[config.mk]
export PLATFORM = ihp-sg13g2
export DESIGN_NAME = line_fragment_generator
export DESIGN_NICKNAME = d
export VERILOG_FILES = /design/src/rtl/line_pkg.sv /design/src/rtl/line_octant_setup.sv /design/src/rtl/line_fragment_generator.sv
export SDC_FILE = /design/constraint.sdc
export NUM_CORES = 1
export LEC_CHECK = 0
export ABC_AREA = 1
export BUFFER_PORTS_ARGS = -buffer_cell sg13g2_buf_2
export CAP_MARGIN = 20
export CORE_UTILIZATION = 53
export DETAILED_ROUTE_END_ITERATION = 10
export PLACE_DENSITY = 0.75
export SYNTH_ARGS = -nofsm -noshare
export SYNTH_HDL_FRONTEND = slang
export SYNTH_SLANG_ARGS = --single-unit
[constraint.sdc]
create_clock -name clk -period 3.1 [get_ports clk]
set_input_delay 0.62 -clock clk [delete_from_list [all_inputs] [get_ports clk]]
set_output_delay 0.62 -clock clk [all_outputs]
set_load 0.05 [all_outputs]
[src/rtl/line_pkg.sv]
// Purpose : shared coordinate widths and line-FSM state encoding for the line-drawing path.
// Latency : n/a (constants and types only).
// Backpressure: n/a.
package line_pkg;

  localparam int XW = 10;                           // x coordinate width (unsigned)
  localparam int YW = 9;                            // y coordinate width (unsigned)
  localparam int EW = ((XW > YW) ? XW : YW) + 2;    // signed delta / error width

  typedef enum logic [1:0] {
    IDLE  = 2'd0,
    SETUP = 2'd1,
    DRAW  = 2'd2
  } line_state_e;

endpackage

[src/rtl/line_octant_setup.sv]
// Purpose : derives Bresenham deltas, step signs, initial error and step count from latched endpoints.
// Latency : combinational.
// Backpressure: none.
// Ports   : x0_i/y0_i/x1_i/y1_i endpoints in; dx_o, dy_o (negative), sx_o, sy_o, err0_o, steps_o out (signed EW).
module line_octant_setup
  import line_pkg::*;
(
  input  logic [XW-1:0]        x0_i,
  input  logic [YW-1:0]        y0_i,
  input  logic [XW-1:0]        x1_i,
  input  logic [YW-1:0]        y1_i,
  output logic signed [EW-1:0] dx_o,
  output logic signed [EW-1:0] dy_o,
  output logic signed [EW-1:0] sx_o,
  output logic signed [EW-1:0] sy_o,
  output logic signed [EW-1:0] err0_o,
  output logic signed [EW-1:0] steps_o
);

  localparam logic signed [EW-1:0] POS_ONE = EW'(1);
  localparam logic signed [EW-1:0] NEG_ONE = '1;

  logic signed [EW-1:0] ex0, ex1, ey0, ey1;
  logic signed [EW-1:0] abs_dy;

  // Zero-extend into the wider signed domain so differences never wrap.
  assign ex0 = $signed({{(EW-XW){1'b0}}, x0_i});
  assign ex1 = $signed({{(EW-XW){1'b0}}, x1_i});
  assign ey0 = $signed({{(EW-YW){1'b0}}, y0_i});
  assign ey1 = $signed({{(EW-YW){1'b0}}, y1_i});

  assign dx_o    = (ex1 >= ex0) ? (ex1 - ex0) : (ex0 - ex1);
  assign abs_dy  = (ey1 >= ey0) ? (ey1 - ey0) : (ey0 - ey1);
  assign dy_o    = -abs_dy;
  assign sx_o    = (x0_i < x1_i) ? POS_ONE : NEG_ONE;
  assign sy_o    = (y0_i < y1_i) ? POS_ONE : NEG_ONE;
  assign err0_o  = dx_o - abs_dy;
  assign steps_o = (dx_o >= abs_dy) ? dx_o : abs_dy;

endmodule

[src/rtl/line_fragment_generator.sv]
// Purpose : latches line endpoints on start and emits one Bresenham pixel per clock, pulsing finish on the last.
// Latency : start sampled at edge T -> first valid pixel in cycle T+2; one pixel per cycle thereafter.
// Backpressure: none; the consumer must accept every pixel. start while busy is ignored.
// Ports   : clk, reset_n (async, active-low), rst_fragment (sync clear), start_fragment, x0/y0/x1/y1 in;
//           frag_x/frag_y/frag_valid/frag_gen_finish/busy out (all registered).
module line_fragment_generator
  import line_pkg::*;
(
  input  logic          clk,
  input  logic          reset_n,
  input  logic          rst_fragment,
  input  logic          start_fragment,
  input  logic [XW-1:0] x0,
  input  logic [YW-1:0] y0,
  input  logic [XW-1:0] x1,
  input  logic [YW-1:0] y1,
  output logic [XW-1:0] frag_x,
  output logic [YW-1:0] frag_y,
  output logic          frag_valid,
  output logic          frag_gen_finish,
  output logic          busy
);

  line_state_e          state_q;
  logic [XW-1:0]        x0_q, x1_q, frag_x_q;
  logic [YW-1:0]        y0_q, y1_q, frag_y_q;
  logic signed [EW-1:0] err_q, steps_q;
  logic                 frag_valid_q, finish_q, busy_q;

  logic signed [EW-1:0] dx, dy, sx, sy, err0, steps0;

  // Endpoints are latched, so these stay stable for the whole line.
  line_octant_setup u_setup (
    .x0_i    (x0_q),
    .y0_i    (y0_q),
    .x1_i    (x1_q),
    .y1_i    (y1_q),
    .dx_o    (dx),
    .dy_o    (dy),
    .sx_o    (sx),
    .sy_o    (sy),
    .err0_o  (err0),
    .steps_o (steps0)
  );

  // Next-pixel datapath: both axis decisions use the same e2 and accumulate into err.
  logic signed [EW-1:0] e2;
  logic                 step_x, step_y;
  logic signed [EW-1:0] err_d;
  logic signed [EW-1:0] x_ext_d, y_ext_d;
  logic [XW-1:0]        x_d;
  logic [YW-1:0]        y_d;

  always_comb begin
    e2      = err_q <<< 1;
    step_x  = (e2 >= dy);
    step_y  = (e2 <= dx);
    err_d   = err_q;
    x_ext_d = $signed({{(EW-XW){1'b0}}, frag_x_q});
    y_ext_d = $signed({{(EW-YW){1'b0}}, frag_y_q});
    if (step_x) begin
      err_d   = err_d + dy;
      x_ext_d = x_ext_d + sx;
    end
    if (step_y) begin
      err_d   = err_d + dx;
      y_ext_d = y_ext_d + sy;
    end
  end

  // Coordinates never leave the endpoint box, so the upper bits are always zero.
  assign x_d = x_ext_d[XW-1:0];
  assign y_d = y_ext_d[YW-1:0];

  logic unused_hi;
  assign unused_hi = ^{x_ext_d[EW-1:XW], y_ext_d[EW-1:YW]};

  always_ff @(posedge clk or negedge reset_n) begin
    if (!reset_n) begin
      state_q      <= IDLE;
      x0_q         <= '0;
      y0_q         <= '0;
      x1_q         <= '0;
      y1_q         <= '0;
      frag_x_q     <= '0;
      frag_y_q     <= '0;
      err_q        <= '0;
      steps_q      <= '0;
      frag_valid_q <= 1'b0;
      finish_q     <= 1'b0;
      busy_q       <= 1'b0;
    end else if (rst_fragment) begin
      state_q      <= IDLE;
      x0_q         <= '0;
      y0_q         <= '0;
      x1_q         <= '0;
      y1_q         <= '0;
      frag_x_q     <= '0;
      frag_y_q     <= '0;
      err_q        <= '0;
      steps_q      <= '0;
      frag_valid_q <= 1'b0;
      finish_q     <= 1'b0;
      busy_q       <= 1'b0;
    end else begin
      case (state_q)
        IDLE: begin
          frag_valid_q <= 1'b0;
          finish_q     <= 1'b0;
          if (start_fragment) begin
            x0_q    <= x0;
            y0_q    <= y0;
            x1_q    <= x1;
            y1_q    <= y1;
            busy_q  <= 1'b1;
            state_q <= SETUP;
          end
        end
        SETUP: begin
          // Outputs are registered, so the first pixel is loaded here.
          frag_x_q     <= x0_q;
          frag_y_q     <= y0_q;
          err_q        <= err0;
          steps_q      <= steps0;
          frag_valid_q <= 1'b1;
          finish_q     <= (steps0 == '0);
          state_q      <= DRAW;
        end
        DRAW: begin
          // steps_q counts pixels still to come after the one on the outputs.
          if (steps_q == '0) begin
            frag_valid_q <= 1'b0;
            finish_q     <= 1'b0;
            busy_q       <= 1'b0;
            state_q      <= IDLE;
          end else begin
            frag_x_q     <= x_d;
            frag_y_q     <= y_d;
            err_q        <= err_d;
            steps_q      <= steps_q - EW'(1);
            frag_valid_q <= 1'b1;
            finish_q     <= (steps_q == EW'(1));
          end
        end
        default: begin
          frag_valid_q <= 1'b0;
          finish_q     <= 1'b0;
          busy_q       <= 1'b0;
          state_q      <= IDLE;
        end
      endcase
    end
  end

  assign frag_x          = frag_x_q;
  assign frag_y          = frag_y_q;
  assign frag_valid      = frag_valid_q;
  assign frag_gen_finish = finish_q;
  assign busy            = busy_q;

endmodule

### Yosys cells after proc, flatten, opt, wreduce, memory -nomap -nowiden

Index checks and enable logic that the tools add are counted.
W data, S select, Z words.

| operators by class | value |
|---|---|
| order comparisons | 7 |
| add/subtract/negate cells | 11 |
| equality and inequality tests | 9 |
| multiplexer cells | 47 |
| reductions and logical operators | 12 |

Operator list:

| cell | number |
|---|---|
| $mux W12 | 9 |
| $mux W10 | 10 |
| $mux W9 | 10 |
| $pmux W12 S2 | 2 |
| $add A12 B12 Y12 | 2 |
| $ge A12 B12 Y1 | 2 |
| $logic_not A12 Y1 | 2 |
| $sub A10 B10 Y11 | 2 |
| $pmux W10 S2 | 1 |
| $sub A9 B9 Y10 | 2 |
| $pmux W9 S2 | 1 |
| $ne A3 B3 Y1 const B | 5 |
| $eq A12 B2 Y1 const B | 1 |
| $le A12 B12 Y1 | 1 |
| $neg A12 Y12 | 1 |
| $sub A12 B12 Y12 | 1 |
| $sub A12 B2 Y12 const B | 1 |
| $add A10 B10 Y10 | 1 |
| $ge A10 B10 Y1 | 1 |
| $lt A10 B10 Y1 | 1 |
| $add A9 B9 Y9 | 1 |
| $ge A9 B9 Y1 | 1 |
| $lt A9 B9 Y1 | 1 |
| $reduce_and A3 Y1 | 3 |
| other kinds (12) | 24 |

| word-level totals | value |
|---|---|
| output and inout bits | 22 |
| register bits after elaboration | 86 |
| logic and storage cells | 98 |

### Logic depth before layout (Yosys ltp)

Gate-level depths: netlist (run 1).

| logic depth | value |
|---|---|
| depth in word-level cells | 10 |
| depth in mapped cells | 49 |
| depth with buffers taken out | 49 |

### Modules after synthesis

A second synthesis (run 1) with hierarchy kept.

| unflattened totals | value |
|---|---|
| cells, all modules | 1258 |
| area, all modules | 13995.5 um2 |

Modules (own cells, without submodules):

| module | times used | cells an instance | area an instance (um2) |
|---|---|---|---|
| line_fragment_generator | 1 | 850 | 10591.9 |
| line_octant_setup | 1 | 408 | 3403.6 |

### Least setup slack after synthesis (run 1)

No wires, ideal clock.

| timing path | value |
|---|---|
| path type | register to register |
| start | register y0_q[2] |
| end | register err_q[10] |
| arrival time | 3051 ps |
| data required time | 2977 ps |
| setup slack | -74 ps |
| buffers on the path | 1 |
| cell stages (with the launch flop) | 41 |
| library setup time | 123 ps |
| period minus slack after synthesis | 3174 ps |
| cells stage by stage | dfrbpq_1 -> xor2_1 -> nor2_2 -> nand2_2 -> nand2_2 -> nand2_2 -> nand2_2 -> nand2_2 -> nand2_2 -> nand2_2 -> nand2_2 -> nand2b_2 -> nand2_1 -> nand2_1 -> nand2_1 -> nor2_2 -> nand2_2 -> nor2b_2 -> [5 not listed] -> nand2_2 -> nand2_2 -> o21ai_1 -> xnor2_1 -> nand2_2 -> nand2_2 -> nand2_2 -> nand3_1 -> nand3_1 -> nand2_2 -> nand2_2 -> nand2_2 -> nand3_1 -> nand3_1 -> nand2_2 -> nand2_2 -> nand3_1 -> a21oi_1 |

| on the way | value |
|---|---|
| cells in the longest elaborated chain, start to end | 10 |

RTL lines:

| element | line | RTL |
|---|---|---|
| start: declaration | line_fragment_generator.sv:26 | `logic [YW-1:0] y0_q, y1_q, frag_y_q;` |
| start signal: assignment | line_fragment_generator.sv:112 | `y0_q <= y0;` |
| $sub A9 B9 Y10 / $ge A9 B9 Y1 (equally long branches) | line_octant_setup.sv:33 | `assign abs_dy = (ey1 >= ey0) ? (ey1 - ey0) : (ey0 - ey1);` |
| $mux W12 (*) | line_octant_setup.sv:33 |  |
| $neg A12 Y12 | line_octant_setup.sv:34 | `assign dy_o = -abs_dy;` |
| $add A12 B12 Y12 / $ge A12 B12 Y1 (equally long branches) | line_fragment_generator.sv:62, line_fragment_generator.sv:56 |  |
| $mux W12 | line_fragment_generator.sv:61 | `if (step_x) begin` |
| $add A12 B12 Y12 | line_fragment_generator.sv:66 | `err_d = err_d + dx;` |
| $mux W12 | line_fragment_generator.sv:65 | `if (step_y) begin` |
| $mux W12 | line_fragment_generator.sv:131 | `if (steps_q == '0) begin` |
| $pmux W12 S2 (*) | line_fragment_generator.sv:106 | `case (state_q)` |
| $mux W12 (*) | line_fragment_generator.sv:92 | `end else if (rst_fragment) begin` |
| end signal: assignment | line_fragment_generator.sv:123 | `err_q <= err0;` |
| end signal: assignment | line_fragment_generator.sv:139 | `err_q <= err_d;` |
| end: declaration | line_fragment_generator.sv:27 | `logic signed [EW-1:0] err_q, steps_q;` |

Every way passes the cells marked *; elsewhere a longest branch is shown, timed or not. The select of a mux whose other input is x is not followed.
A chain may end at the register's enable or synchronous reset.

### Final worst setup path (run 1)

| timing path | value |
|---|---|
| start | register y1_q[3] |
| end | register err_q[10] |

| on the way | value |
|---|---|
| cells in the longest elaborated chain, start to end | 10 |

RTL lines:

| element | line | RTL |
|---|---|---|
| start: declaration | line_fragment_generator.sv:26 |  |
| start signal: assignment | line_fragment_generator.sv:114 | `y1_q <= y1;` |
| $sub A9 B9 Y10 / $ge A9 B9 Y1 (equally long branches) | line_octant_setup.sv:33 |  |
| $mux W12 (*) | line_octant_setup.sv:33 |  |
| $neg A12 Y12 | line_octant_setup.sv:34 |  |
| $add A12 B12 Y12 / $ge A12 B12 Y1 (equally long branches) | line_fragment_generator.sv:62, line_fragment_generator.sv:56 |  |
| $mux W12 | line_fragment_generator.sv:61 |  |
| $add A12 B12 Y12 | line_fragment_generator.sv:66 |  |
| $mux W12 | line_fragment_generator.sv:65 |  |
| $mux W12 | line_fragment_generator.sv:131 |  |
| $pmux W12 S2 (*) | line_fragment_generator.sv:106 |  |
| $mux W12 (*) | line_fragment_generator.sv:92 |  |

Marked as above.

==> impl_metrics.py, run 1 <==
metrics = {
    "clock_tree": {
        "clk_path_buf_depth": 2,
        "cts-buffers-inserted": 17,
        "clkSinkCount": 85,
        "path_clk_slew_ns": 0.03,
        "cts_tree": "built",
        "clk_latency_ns": 0.30,
        "cts_root_buffer": "buf_8",
        "h-tree-depth": 4,
    },
    "power": {
        "p_sw_share_pct": 40.3,
        "internal_power_w": 0.00453,
        "max-vdd-ir-drop_uv": 21900,
        "switching_power_w": 0.00307,
        "comb_power_share_pct": 60.6,
        "seqPwrFrac_pct": 24.2,
        "p_per_area_mw_per_mm2": 433,
        "power.share.clock_pct": 15.2,
        "leakage_nw": 540,
    },
    "worst_setup_path": {
        "worstSetupStartpointType": "flop",
        "endpoint_kind": "flop",
        "critPathKind": "reg2reg",
        "cp_data_arrival_time_ns": 3.80,
        "cp_max_fo": 8,
        "crit_top_cell": "nand2_2",
        "cp.required_ns": 3.27,
        "cp_slowest_cell": "dfrbpq_2",
        "critPathMaxStageDelay_ns": 0.20,
        "critPathLaunch": "y1_q[3]$_DFFE_PN0P_",
        "reg2reg_from": "y1_q[3]$_DFFE_PN0P_",
    },
    "sta": {
        "clock-skew-final_ns": 0.0101,
        "fin_crit_ns": 3.63,
        "finalHoldViolations": 0,
        "fmax_ghz": 0.275,
        "period_share_pct": 117,
        "worst_pin_slew_ns": 0.355,
        "slew_headroom_pct": 85.8,
        "grt_setup_unrepaired": "yes",
        "slew_violations": 0,
        "drv_fanout": 1,
        "setup_viol": 20,
        "setup_tns_ns": -6.52,
        "holdWs_ns": 0.300,
        "worst_slack_ns": -0.530,
    },
    "synthesis": {
        "syn_area_mm2": 0.0130,
        "ys_ff_latch": 85,
        "avgSynthCellArea_um2": 11.3,
        "synth.most_common_cell": "nand2_1",
        "synth_nets": 1194,
        "ys_warn_count": 1,
        "ys_seq_area_share_pct": 32.0,
        "netlist_top_cells_area": "dfrbpq_1 (32%), nand2_1 (14%), o21ai_1 (10%), inv_1 (7.3%), nor2_1 (6.9%)",
        "ys_types": 31,
        "synth_cells": 1152,
        "ys.flop_type": "dfrbpq_1",
        "synth_common_cells": "nand2_1 (247), inv_1 (174), o21ai_1 (148)",
        "yosysTopAreaCell": "dfrbpq_1",
        "synth_top_area_share_pct": 32.0,
    },
    "grt": {
        "grt_pass1_wl_mm": 52.8,
        "grt_antenna_before_repair": 0,
        "track_usage_pct": 12.3,
        "first_global_vias": 8695,
        "grt_max_degree": 17,
        "overflow": 0,
    },
    "drt": {
        "drt_wl_total_mm": 34.4,
        "drtAntennaViolNets": 0,
        "vias_per_cell": 5.77,
        "first_pass_iters": 5,
        "drt_iter0_drc": 749,
        "vias": 9297,
        "drc_errors": 0,
        "wl_per_cell_um": 21.4,
    },
    "die": {
        "taps": 0,
        "fp-row-count": 41,
        "die_x_um": 192,
        "core_region_area_mm2": 0.0243,
        "initial_utilization_pct": 53.7,
        "ios": 64,
        "fp.dieArea_mm2": 0.0368,
        "die_y_um": 192,
    },
    "place": {
        "gp_congestion": 0.505,
        "numPortBuffers": 63,
        "hpwl_mm": 23.9,
    },
    "layout": {
        "final_nets": 1645,
        "drive_gt1_share_pct": 14.3,
        "area_delta_synth_final_pct": 34.8,
        "diodes": 0,
    },
    "outcome": {
        "status": "finished, violations left",
        "violations": "max-fanout violations, negative setup slack",
    },
    "min_path": {
        "hp-class": "reg2reg",
        "worstHoldStart": "steps_q[10]$_DFFE_PN0P_",
    },
    "job": {
        "maxCapViolCount": 0,
    },
}
-- layout by cell type (no fill, tap or decap), types with 17 or more instances in the layout --
cell type / instances
o21ai_1: 148
a22oi_1: 21
buf_16: 17
nand2b_1: 28
xnor2_1: 39
buf_1: 371
inv_1: 174
nand3_1: 53
buf_2: 82
nand2_1: 214
nand2_2: 62
nor2_1: 113
a21oi_1: 79
dfrbpq_1: 77
-- state kept, by name, summed over array words and instances, names as in the netlist, 2 cells and up --
| name | flops |
|---|---|
| err_q | 11 |
| frag_x | 10 |
| frag_y | 9 |
| state_q | 2 |
| steps_q | 12 |
| x0_q | 10 |
| x1_q | 10 |
| y0_q | 9 |
| y1_q | 9 |
-- area by class of cell --
type                       count  area [µm²]
multi-input combinational    852        7800
fill                        1142        6680
sequential                    85        4180
timing repair buffer         468        3780
inverter                     179        1000
clock buffer                  17         749
clock inverter                11        59.9
-- final timing paths --
kind | to | slack, ns | cells past startpoint
max | err_q[10]$_DFFE_PN0P_ | -0.53 | 49
min | steps_q[10]$_DFFE_PN0P_ | 0.30 | 2
max reg2reg | err_q[10]$_DFFE_PN0P_ | -0.53 | 49
min reg2reg | steps_q[10]$_DFFE_PN0P_ | 0.30 | 2
max in group asynchronous | err_q[9]$_DFFE_PN0P_ | 1.77 | 4
min in group asynchronous | x0_q[0]$_DFFE_PN0P_ | 0.58 | 1
-- critical path, delay by kind of cell, from the launching register on --
family	cells	cell delay, ns
DFF	1	0.20
buffers and inverters	5	0.43
and+or+nand+nor	41	2.52
xor gates and xnor gates	1	0.18
AOI/OAI and AO/OA	2	0.20
-- through the flow --
stage | util (%) | area [µm²] | power [W] | setup slack (ns) | instances
after global placement | 63.2 | 15300 | 0.00534 | -0.198 | 1440
after detailed placement | 63.2 | 15300 | 0.00542 | -0.292 | 1440
after global routing | 72.4 | 17600 | 0.00811 | -0.831 | 1612
after floorplan | - | 13000 | 0.00426 | -0.0667 | 1152
after CTS | 70.7 | 17100 | 0.00709 | -0.224 | 1585
final | 72.4 | 17600 | 0.00760 | -0.530 | 1612
-- repair_timing --
item	CTS	global route
setup endpoints to repair	15	31
gates cloned	0	0
pin swaps	26	49
gates resized for setup	44	50
setup buffers	117	43
hold buffers	0	0
-- layer usage --
| layer | routed length [µm] | vias up | share of wire (%) | track usage [%] |
|---|---|---|---|---|
| Metal3 | 13600 | 562 | 39 | 17.7 |
| Metal5 | 6 | - | 0.017 | 0 |
| Metal1 | - | 4654 | - | - |
| Metal2 | 17100 | 4075 | 50 | 31.0 |
| Metal4 | 3780 | 6 | 11 | 1.94 |
-- cell families (layout without fill, tap and decap cells) --
group                     Yosys count  count (layout)  share of synthesized area (%)
buffers and inverters             215             675                           9.76
DFF                                85              85                           32.0
xor gates and xnor gates           55              55                           6.13
muxes                               4               4                          0.557
and+or+nand+nor                   524             524                           32.1
AOI/OAI and AO/OA                 269             269                           19.5
-- power groups by stage --
stage                     Clock, W  Sequential, W  Combinational (W)
after floorplan                  0        0.00188            0.00238
after global placement           0        0.00184            0.00350
after detailed placement         0        0.00184            0.00358
after CTS                  0.00117        0.00183            0.00409
after global routing       0.00121        0.00185            0.00505
final                      0.00116        0.00184            0.00460
(Power assumes the default switching activity.)
==> run 2, diff against run 1 <==
--- a/config.mk
+++ b/config.mk
@@ -6,7 +6,7 @@
 export NUM_CORES = 1
 export LEC_CHECK = 0
 export ABC_AREA = 1
-export BUFFER_PORTS_ARGS = -buffer_cell sg13g2_buf_2
+export BUFFER_PORTS_ARGS = -buffer_cell sg13g2_buf_4
 export CAP_MARGIN = 20
 export CORE_UTILIZATION = 53
 export DETAILED_ROUTE_END_ITERATION = 10
==> impl_metrics.py, run 2 (same netlist as run 1, synthesis figures left out) <==
metrics = {
    "sta": {
        "slew_headroom_pct": 81.0,
        "setup_tns_ns": -3.74,
        "fmax_ghz": 0.285,
        "clock-skew-final_ns": 0.0311,
        "setup_viol": 18,
        "finalHoldViolations": 0,
        "worst_slack_ns": -0.410,
        "slew_violations": 0,
        "fin_crit_ns": 3.51,
        "drv_fanout": 1,
        "grt_setup_unrepaired": "yes",
        "worst_pin_slew_ns": 0.476,
        "period_share_pct": 113,
    },
    "drt": {
        "wl_per_cell_um": 21.7,
        "metal3WireLength_mm": 13.8,
        "vias_per_cell": 5.77,
        "top_layer_used": "Metal4",
        "vias": 9354,
        "drtAntennaViolNets": 0,
        "first_pass_iters": 5,
        "wl_metal2_mm": 17.5,
        "drc_errors": 0,
        "drt_iter0_drc": 729,
        "route.metal4.wl_mm": 3.88,
        "drt_wl_total_mm": 35.2,
    },
    "clock_tree": {
        "h-tree-depth": 4,
        "cts_tree": "built",
        "clkSinkCount": 85,
        "clk_path_buf_depth": 2,
        "cts-buffers-inserted": 17,
        "clk_latency_ns": 0.31,
        "cts_root_buffer": "buf_8",
        "path_clk_slew_ns": 0.03,
    },
    "power": {
        "leakage_nw": 519,
        "max-vdd-ir-drop_uv": 16300,
        "p_per_area_mw_per_mm2": 421,
    },
    "grt": {
        "track_usage_pct": 12.7,
        "grt_pass1_wl_mm": 54.4,
        "grt_antenna_before_repair": 0,
        "grt_max_degree": 17,
        "first_global_vias": 8775,
        "overflow": 0,
    },
    "die": {
        "fp-row-count": 41,
        "core_region_area_mm2": 0.0243,
        "taps": 0,
        "fp.dieArea_mm2": 0.0368,
        "ios": 64,
        "die_y_um": 192,
        "initial_utilization_pct": 53.7,
        "die_x_um": 192,
    },
    "place": {
        "gp_congestion": 0.504,
        "numPortBuffers": 63,
        "hpwl_mm": 23.5,
    },
    "layout": {
        "diodes": 0,
        "area_delta_synth_final_pct": 39.6,
        "final_util_pct": 75.0,
        "layout_common_cells": "buf_1 (372), nand2_1 (202), inv_1 (172), o21ai_1 (148), nor2_1 (104)",
        "reg_top3": "steps_q (12), err_q (11)",
        "drive_gt1_share_pct": 16.8,
        "largest_reg_flops": 12,
        "final_common_cell": "buf_1",
        "top_register": "steps_q",
        "final_nets": 1650,
    },
    "min_path": {
        "hp-class": "reg2reg",
    },
    "outcome": {
        "violations": "max-fanout violations, negative setup slack",
        "status": "finished, violations left",
    },
    "worst_setup_path": {
        "cp_data_arrival_time_ns": 3.70,
        "cp_max_fo": 6,
        "critPathKind": "reg2reg",
        "endpoint_kind": "flop",
        "crit_top_cell": "nand2_2",
        "critPathMaxStageDelay_ns": 0.21,
        "cp_slowest_cell": "dfrbpq_1",
        "worstSetupStartpointType": "flop",
        "cp.required_ns": 3.29,
    },
    "job": {
        "maxCapViolCount": 0,
    },
}
## run 2: power breakdown
part           internal [W]  switching [W]
clock network      0.000798       0.000379
logic               0.00207        0.00258
registers           0.00173       0.000110
## run 2: path summary, 6_finish.rpt
| check | depth (start not counted) | slack [ns] | end | startpoint |
|---|---|---|---|---|
| worst max-delay path | 51 | -0.41 | err_q[10]$_DFFE_PN0P_ | y0_q[0]$_DFFE_PN0P_ |
| worst min-delay path | 2 | 0.30 | steps_q[10]$_DFFE_PN0P_ | steps_q[10]$_DFFE_PN0P_ |
| worst max register to register | 51 | -0.41 | err_q[10]$_DFFE_PN0P_ | y0_q[0]$_DFFE_PN0P_ |
| worst min register to register | 2 | 0.30 | steps_q[10]$_DFFE_PN0P_ | steps_q[10]$_DFFE_PN0P_ |
| max in group asynchronous | 4 | 1.78 | y1_q[4]$_DFFE_PN0P_ | reset_n |
| min in group asynchronous | 1 | 0.55 | err_q[0]$_DFFE_PN0P_ | reset_n |
## run 2: what timing repair did
item / in CTS / in global routing
gates cloned: 0 / 0
gates resized for setup: 60 / 92
hold buffers: 0 / 0
setup buffers: 145 / 32
pin swaps: 46 / 44
endpoints found under the setup margin: 24 / 31
## run 2: layer usage
layer | global-route usage [%] | vias up
Metal4 | 1.79 | 0
Metal2 | 32.7 | 4107
Metal3 | 17.9 | 577
Metal1 | - | 4670
Metal5 | 0 | -
## run 2: area by class of cell
| cell class | count | area [µm²] |
|---|---|---|
| inverter | 179 | 1010 |
| clock buffer | 21 | 778 |
| sequential | 85 | 4180 |
| fill | 1102 | 6060 |
| clock inverter | 11 | 59.9 |
| timing repair buffer | 473 | 4230 |
| multi-input combinational | 852 | 7940 |
## run 2: stage by stage
step                cells  hold WS [ns]  area, µm²  power [W]  setup WS, ns
global route         1621         0.317      18200    0.00820        -0.634
floorplan            1152         0.262      13000    0.00426       -0.0667
finish               1621         0.296      18200    0.00766        -0.410
detailed placement   1450         0.293      15700    0.00546        -0.343
global placement     1450         0.282      15700    0.00538        -0.218
CTS                  1622         0.302      17800    0.00720        -0.178
## run 2: worst max-delay path, delay by kind of cell (launching register included)
kind,cells,cell delay [ns]
buffers and inverters,5,0.47
and+or+nand+nor,45,2.66
DFF,1,0.21
AOI/OAI and AO/OA,1,0.08
==> run 3, diff against run 2 <==
--- a/config.mk
+++ b/config.mk
@@ -9,6 +9,7 @@
 export BUFFER_PORTS_ARGS = -buffer_cell sg13g2_buf_4
 export CAP_MARGIN = 20
 export CORE_UTILIZATION = 53
+export CTS_BUF_LIST = sg13g2_buf_4
 export DETAILED_ROUTE_END_ITERATION = 10
 export PLACE_DENSITY = 0.75
 export SYNTH_ARGS = -nofsm -noshare
==> impl_metrics.py, run 3 (same netlist as run 1, synthesis figures left out) <==
metrics = {
    "die": {
        "core_region_area_mm2": 0.0243,
        "taps": 0,
        "die_y_um": 192,
        "fp-row-count": 41,
        "initial_utilization_pct": 53.7,
        "die_x_um": 192,
        "fp.dieArea_mm2": 0.0368,
        "ios": 64,
    },
    "sta": {
        "period_share_pct": 114,
        "setup_viol": 19,
        "slew_headroom_pct": 79.2,
        "drv_fanout": 1,
        "worst_slack_ns": -0.434,
        "fin_crit_ns": 3.53,
        "fmax_ghz": 0.283,
        "setup_tns_ns": -4.19,
        "slew_violations": 0,
        "finalHoldViolations": 0,
        "clock-skew-final_ns": 0.0127,
        "grt_setup_unrepaired": "yes",
        "worst_pin_slew_ns": 0.522,
    },
    "worst_setup_path": {
        "r2r-end": "err_q[10]$_DFFE_PN0P_",
        "reg2reg_from": "y1_q[2]$_DFFE_PN0P_",
        "critPathKind": "reg2reg",
        "crit_buf_inv": 2,
        "reg2reg_slack_ns": -0.43,
        "crit_top_cell": "nand2_2",
        "crit_family": "simple AND/OR/NAND/NOR gates",
        "worstSetupStartpointType": "flop",
        "endpoint_kind": "flop",
        "critPathMaxStageDelay_ns": 0.20,
        "cp_data_arrival_time_ns": 3.72,
        "cp.required_ns": 3.28,
        "cp_max_fo": 6,
        "cp_slowest_cell": "dfrbpq_2",
        "r2r.worst_path.cells": 44,
    },
    "outcome": {
        "violations": "max-fanout violations, negative setup slack",
        "status": "finished, violations left",
    },
    "drt": {
        "first_pass_iters": 5,
        "drt_wl_total_mm": 31.7,
        "vias_per_cell": 5.56,
        "wl_per_cell_um": 19.8,
        "route.metal4.wl_mm": 2.65,
        "wl_metal2_mm": 15.9,
        "vias": 8907,
        "drt_iter0_drc": 644,
        "metal3WireLength_mm": 13.0,
        "drtAntennaViolNets": 0,
        "drc_errors": 0,
    },
    "min_path": {
        "hold-path-endpoint": "steps_q[10]$_DFFE_PN0P_",
        "hp-class": "reg2reg",
        "worstHoldStart": "steps_q[10]$_DFFE_PN0P_",
        "min_path_cells": 2,
    },
    "layout": {
        "largest_reg_flops": 12,
        "top_register": "steps_q",
        "final_util_pct": 72.1,
        "diodes": 0,
        "drive_gt1_share_pct": 16.9,
        "reg_top3": "steps_q (12), err_q (11)",
        "finalNonFillerCells": 1602,
        "final_nets": 1631,
        "layout_common_cells": "buf_1 (347), nand2_1 (204), inv_1 (175), o21ai_1 (148), nor2_1 (107)",
        "area_delta_synth_final_pct": 34.2,
        "final_common_cell": "buf_1",
    },
    "clock_tree": {
        "clk_path_buf_depth": 2,
        "h-tree-depth": 4,
        "clk_latency_ns": 0.31,
        "path_clk_slew_ns": 0.05,
        "cts-buffers-inserted": 17,
        "cts_root_buffer": "buf_4",
        "cts_tree": "built",
        "clkSinkCount": 85,
    },
    "place": {
        "numPortBuffers": 63,
        "hpwl_mm": 23.5,
        "place_ws_ns": -0.343,
        "gp_congestion": 0.504,
        "place_inst": 1450,
    },
    "grt": {
        "grt_pass1_wl_mm": 49.2,
        "first_global_vias": 8297,
        "track_usage_pct": 11.3,
        "grt_antenna_before_repair": 0,
        "overflow": 0,
        "grt_max_degree": 17,
    },
    "power": {
        "max-vdd-ir-drop_uv": 12700,
        "leakage_nw": 533,
        "p_per_area_mw_per_mm2": 396,
    },
    "job": {
        "maxCapViolCount": 0,
    },
}
-- run 3: cell types whose count changed in the layout (fill, tap and decap cells not counted), moves of 2 or more --
cell      previous run  this run
a21oi_1             69        71
nor2_2              25        22
buf_4               66        82
nor2_1             104       107
inv_1              172       175
nand2_2             74        72
dfrbpq_1            77        74
nand2_1            202       204
a21oi_2             20        18
buf_1              372       347
buf_16              18         1
buf_2               25        29
dfrbpq_2             8        11
-- run 3: worst register-to-register path, delay by kind of cell (launching register included) --
kind / cells / stage delay, ns
AOI/OAI and AO/OA: 1 / 0.08
xor gates and xnor gates: 2 / 0.28
buffers and inverters: 2 / 0.20
DFF: 1 / 0.20
and+or+nand+nor: 39 / 2.67
-- run 3: timing repair --
item | 4_1_cts | 5_1_grt
pin swaps | 38 | 54
hold buffers | 0 | 0
setup endpoints to repair | 23 | 35
resized for setup | 50 | 98
setup buffers | 102 | 46
-- run 3: metrics by stage --
step	hold WS (ns)	total power [W]	instance area [µm²]
floorplan	0.262	0.00426	13000
global placement	0.282	0.00538	15700
detailed placement	0.293	0.00546	15700
CTS	0.307	0.00642	16900
global route	0.322	0.00746	17500
finish	0.310	0.00693	17500
-- run 3: worst max path at each step --
stage                              startpoint                   endpoint  cells after the start
after floorplan           y1_q[2]$_DFFE_PN0P_      err_q[10]$_DFFE_PN0P_                     36
after global placement    x0_q[2]$_DFFE_PN0P_  frag_gen_finish$_DFF_PN0_                     37
after detailed placement  x0_q[2]$_DFFE_PN0P_  frag_gen_finish$_DFF_PN0_                     37
after CTS                 y0_q[3]$_DFFE_PN0P_      err_q[10]$_DFFE_PN0P_                     40
after global routing      y1_q[3]$_DFFE_PN0P_      err_q[10]$_DFFE_PN0P_                     46
final                     y1_q[2]$_DFFE_PN0P_      err_q[10]$_DFFE_PN0P_                     44
-- run 3: cell type report --
cell class	instances	area, µm²
fillers	1218	6770
multi-input cells	852	7900
inverters	179	1020
flip-flops and latches	85	4180
repair buffers	454	4050
clock buffers	17	247
clock inverters	15	81.6
-- run 3: routing by layer --
metal | track usage, % | part of all wire [%] | vias up
Metal4 | 0.436 | 8.4 | 9
Metal3 | 17.5 | 41 | 405
Metal1 | - | - | 4627
Metal2 | 28.6 | 50 | 3866
Metal5 | 0 | 0.36 | -
-- run 3: power by group --
part	switching, W	total (W)	internal (W)
sequential	0.000108	0.00183	0.00172
clock	0.000275	0.000490	0.000215
combinational	0.00252	0.00461	0.00209
total	0.00290	0.00693	0.00403
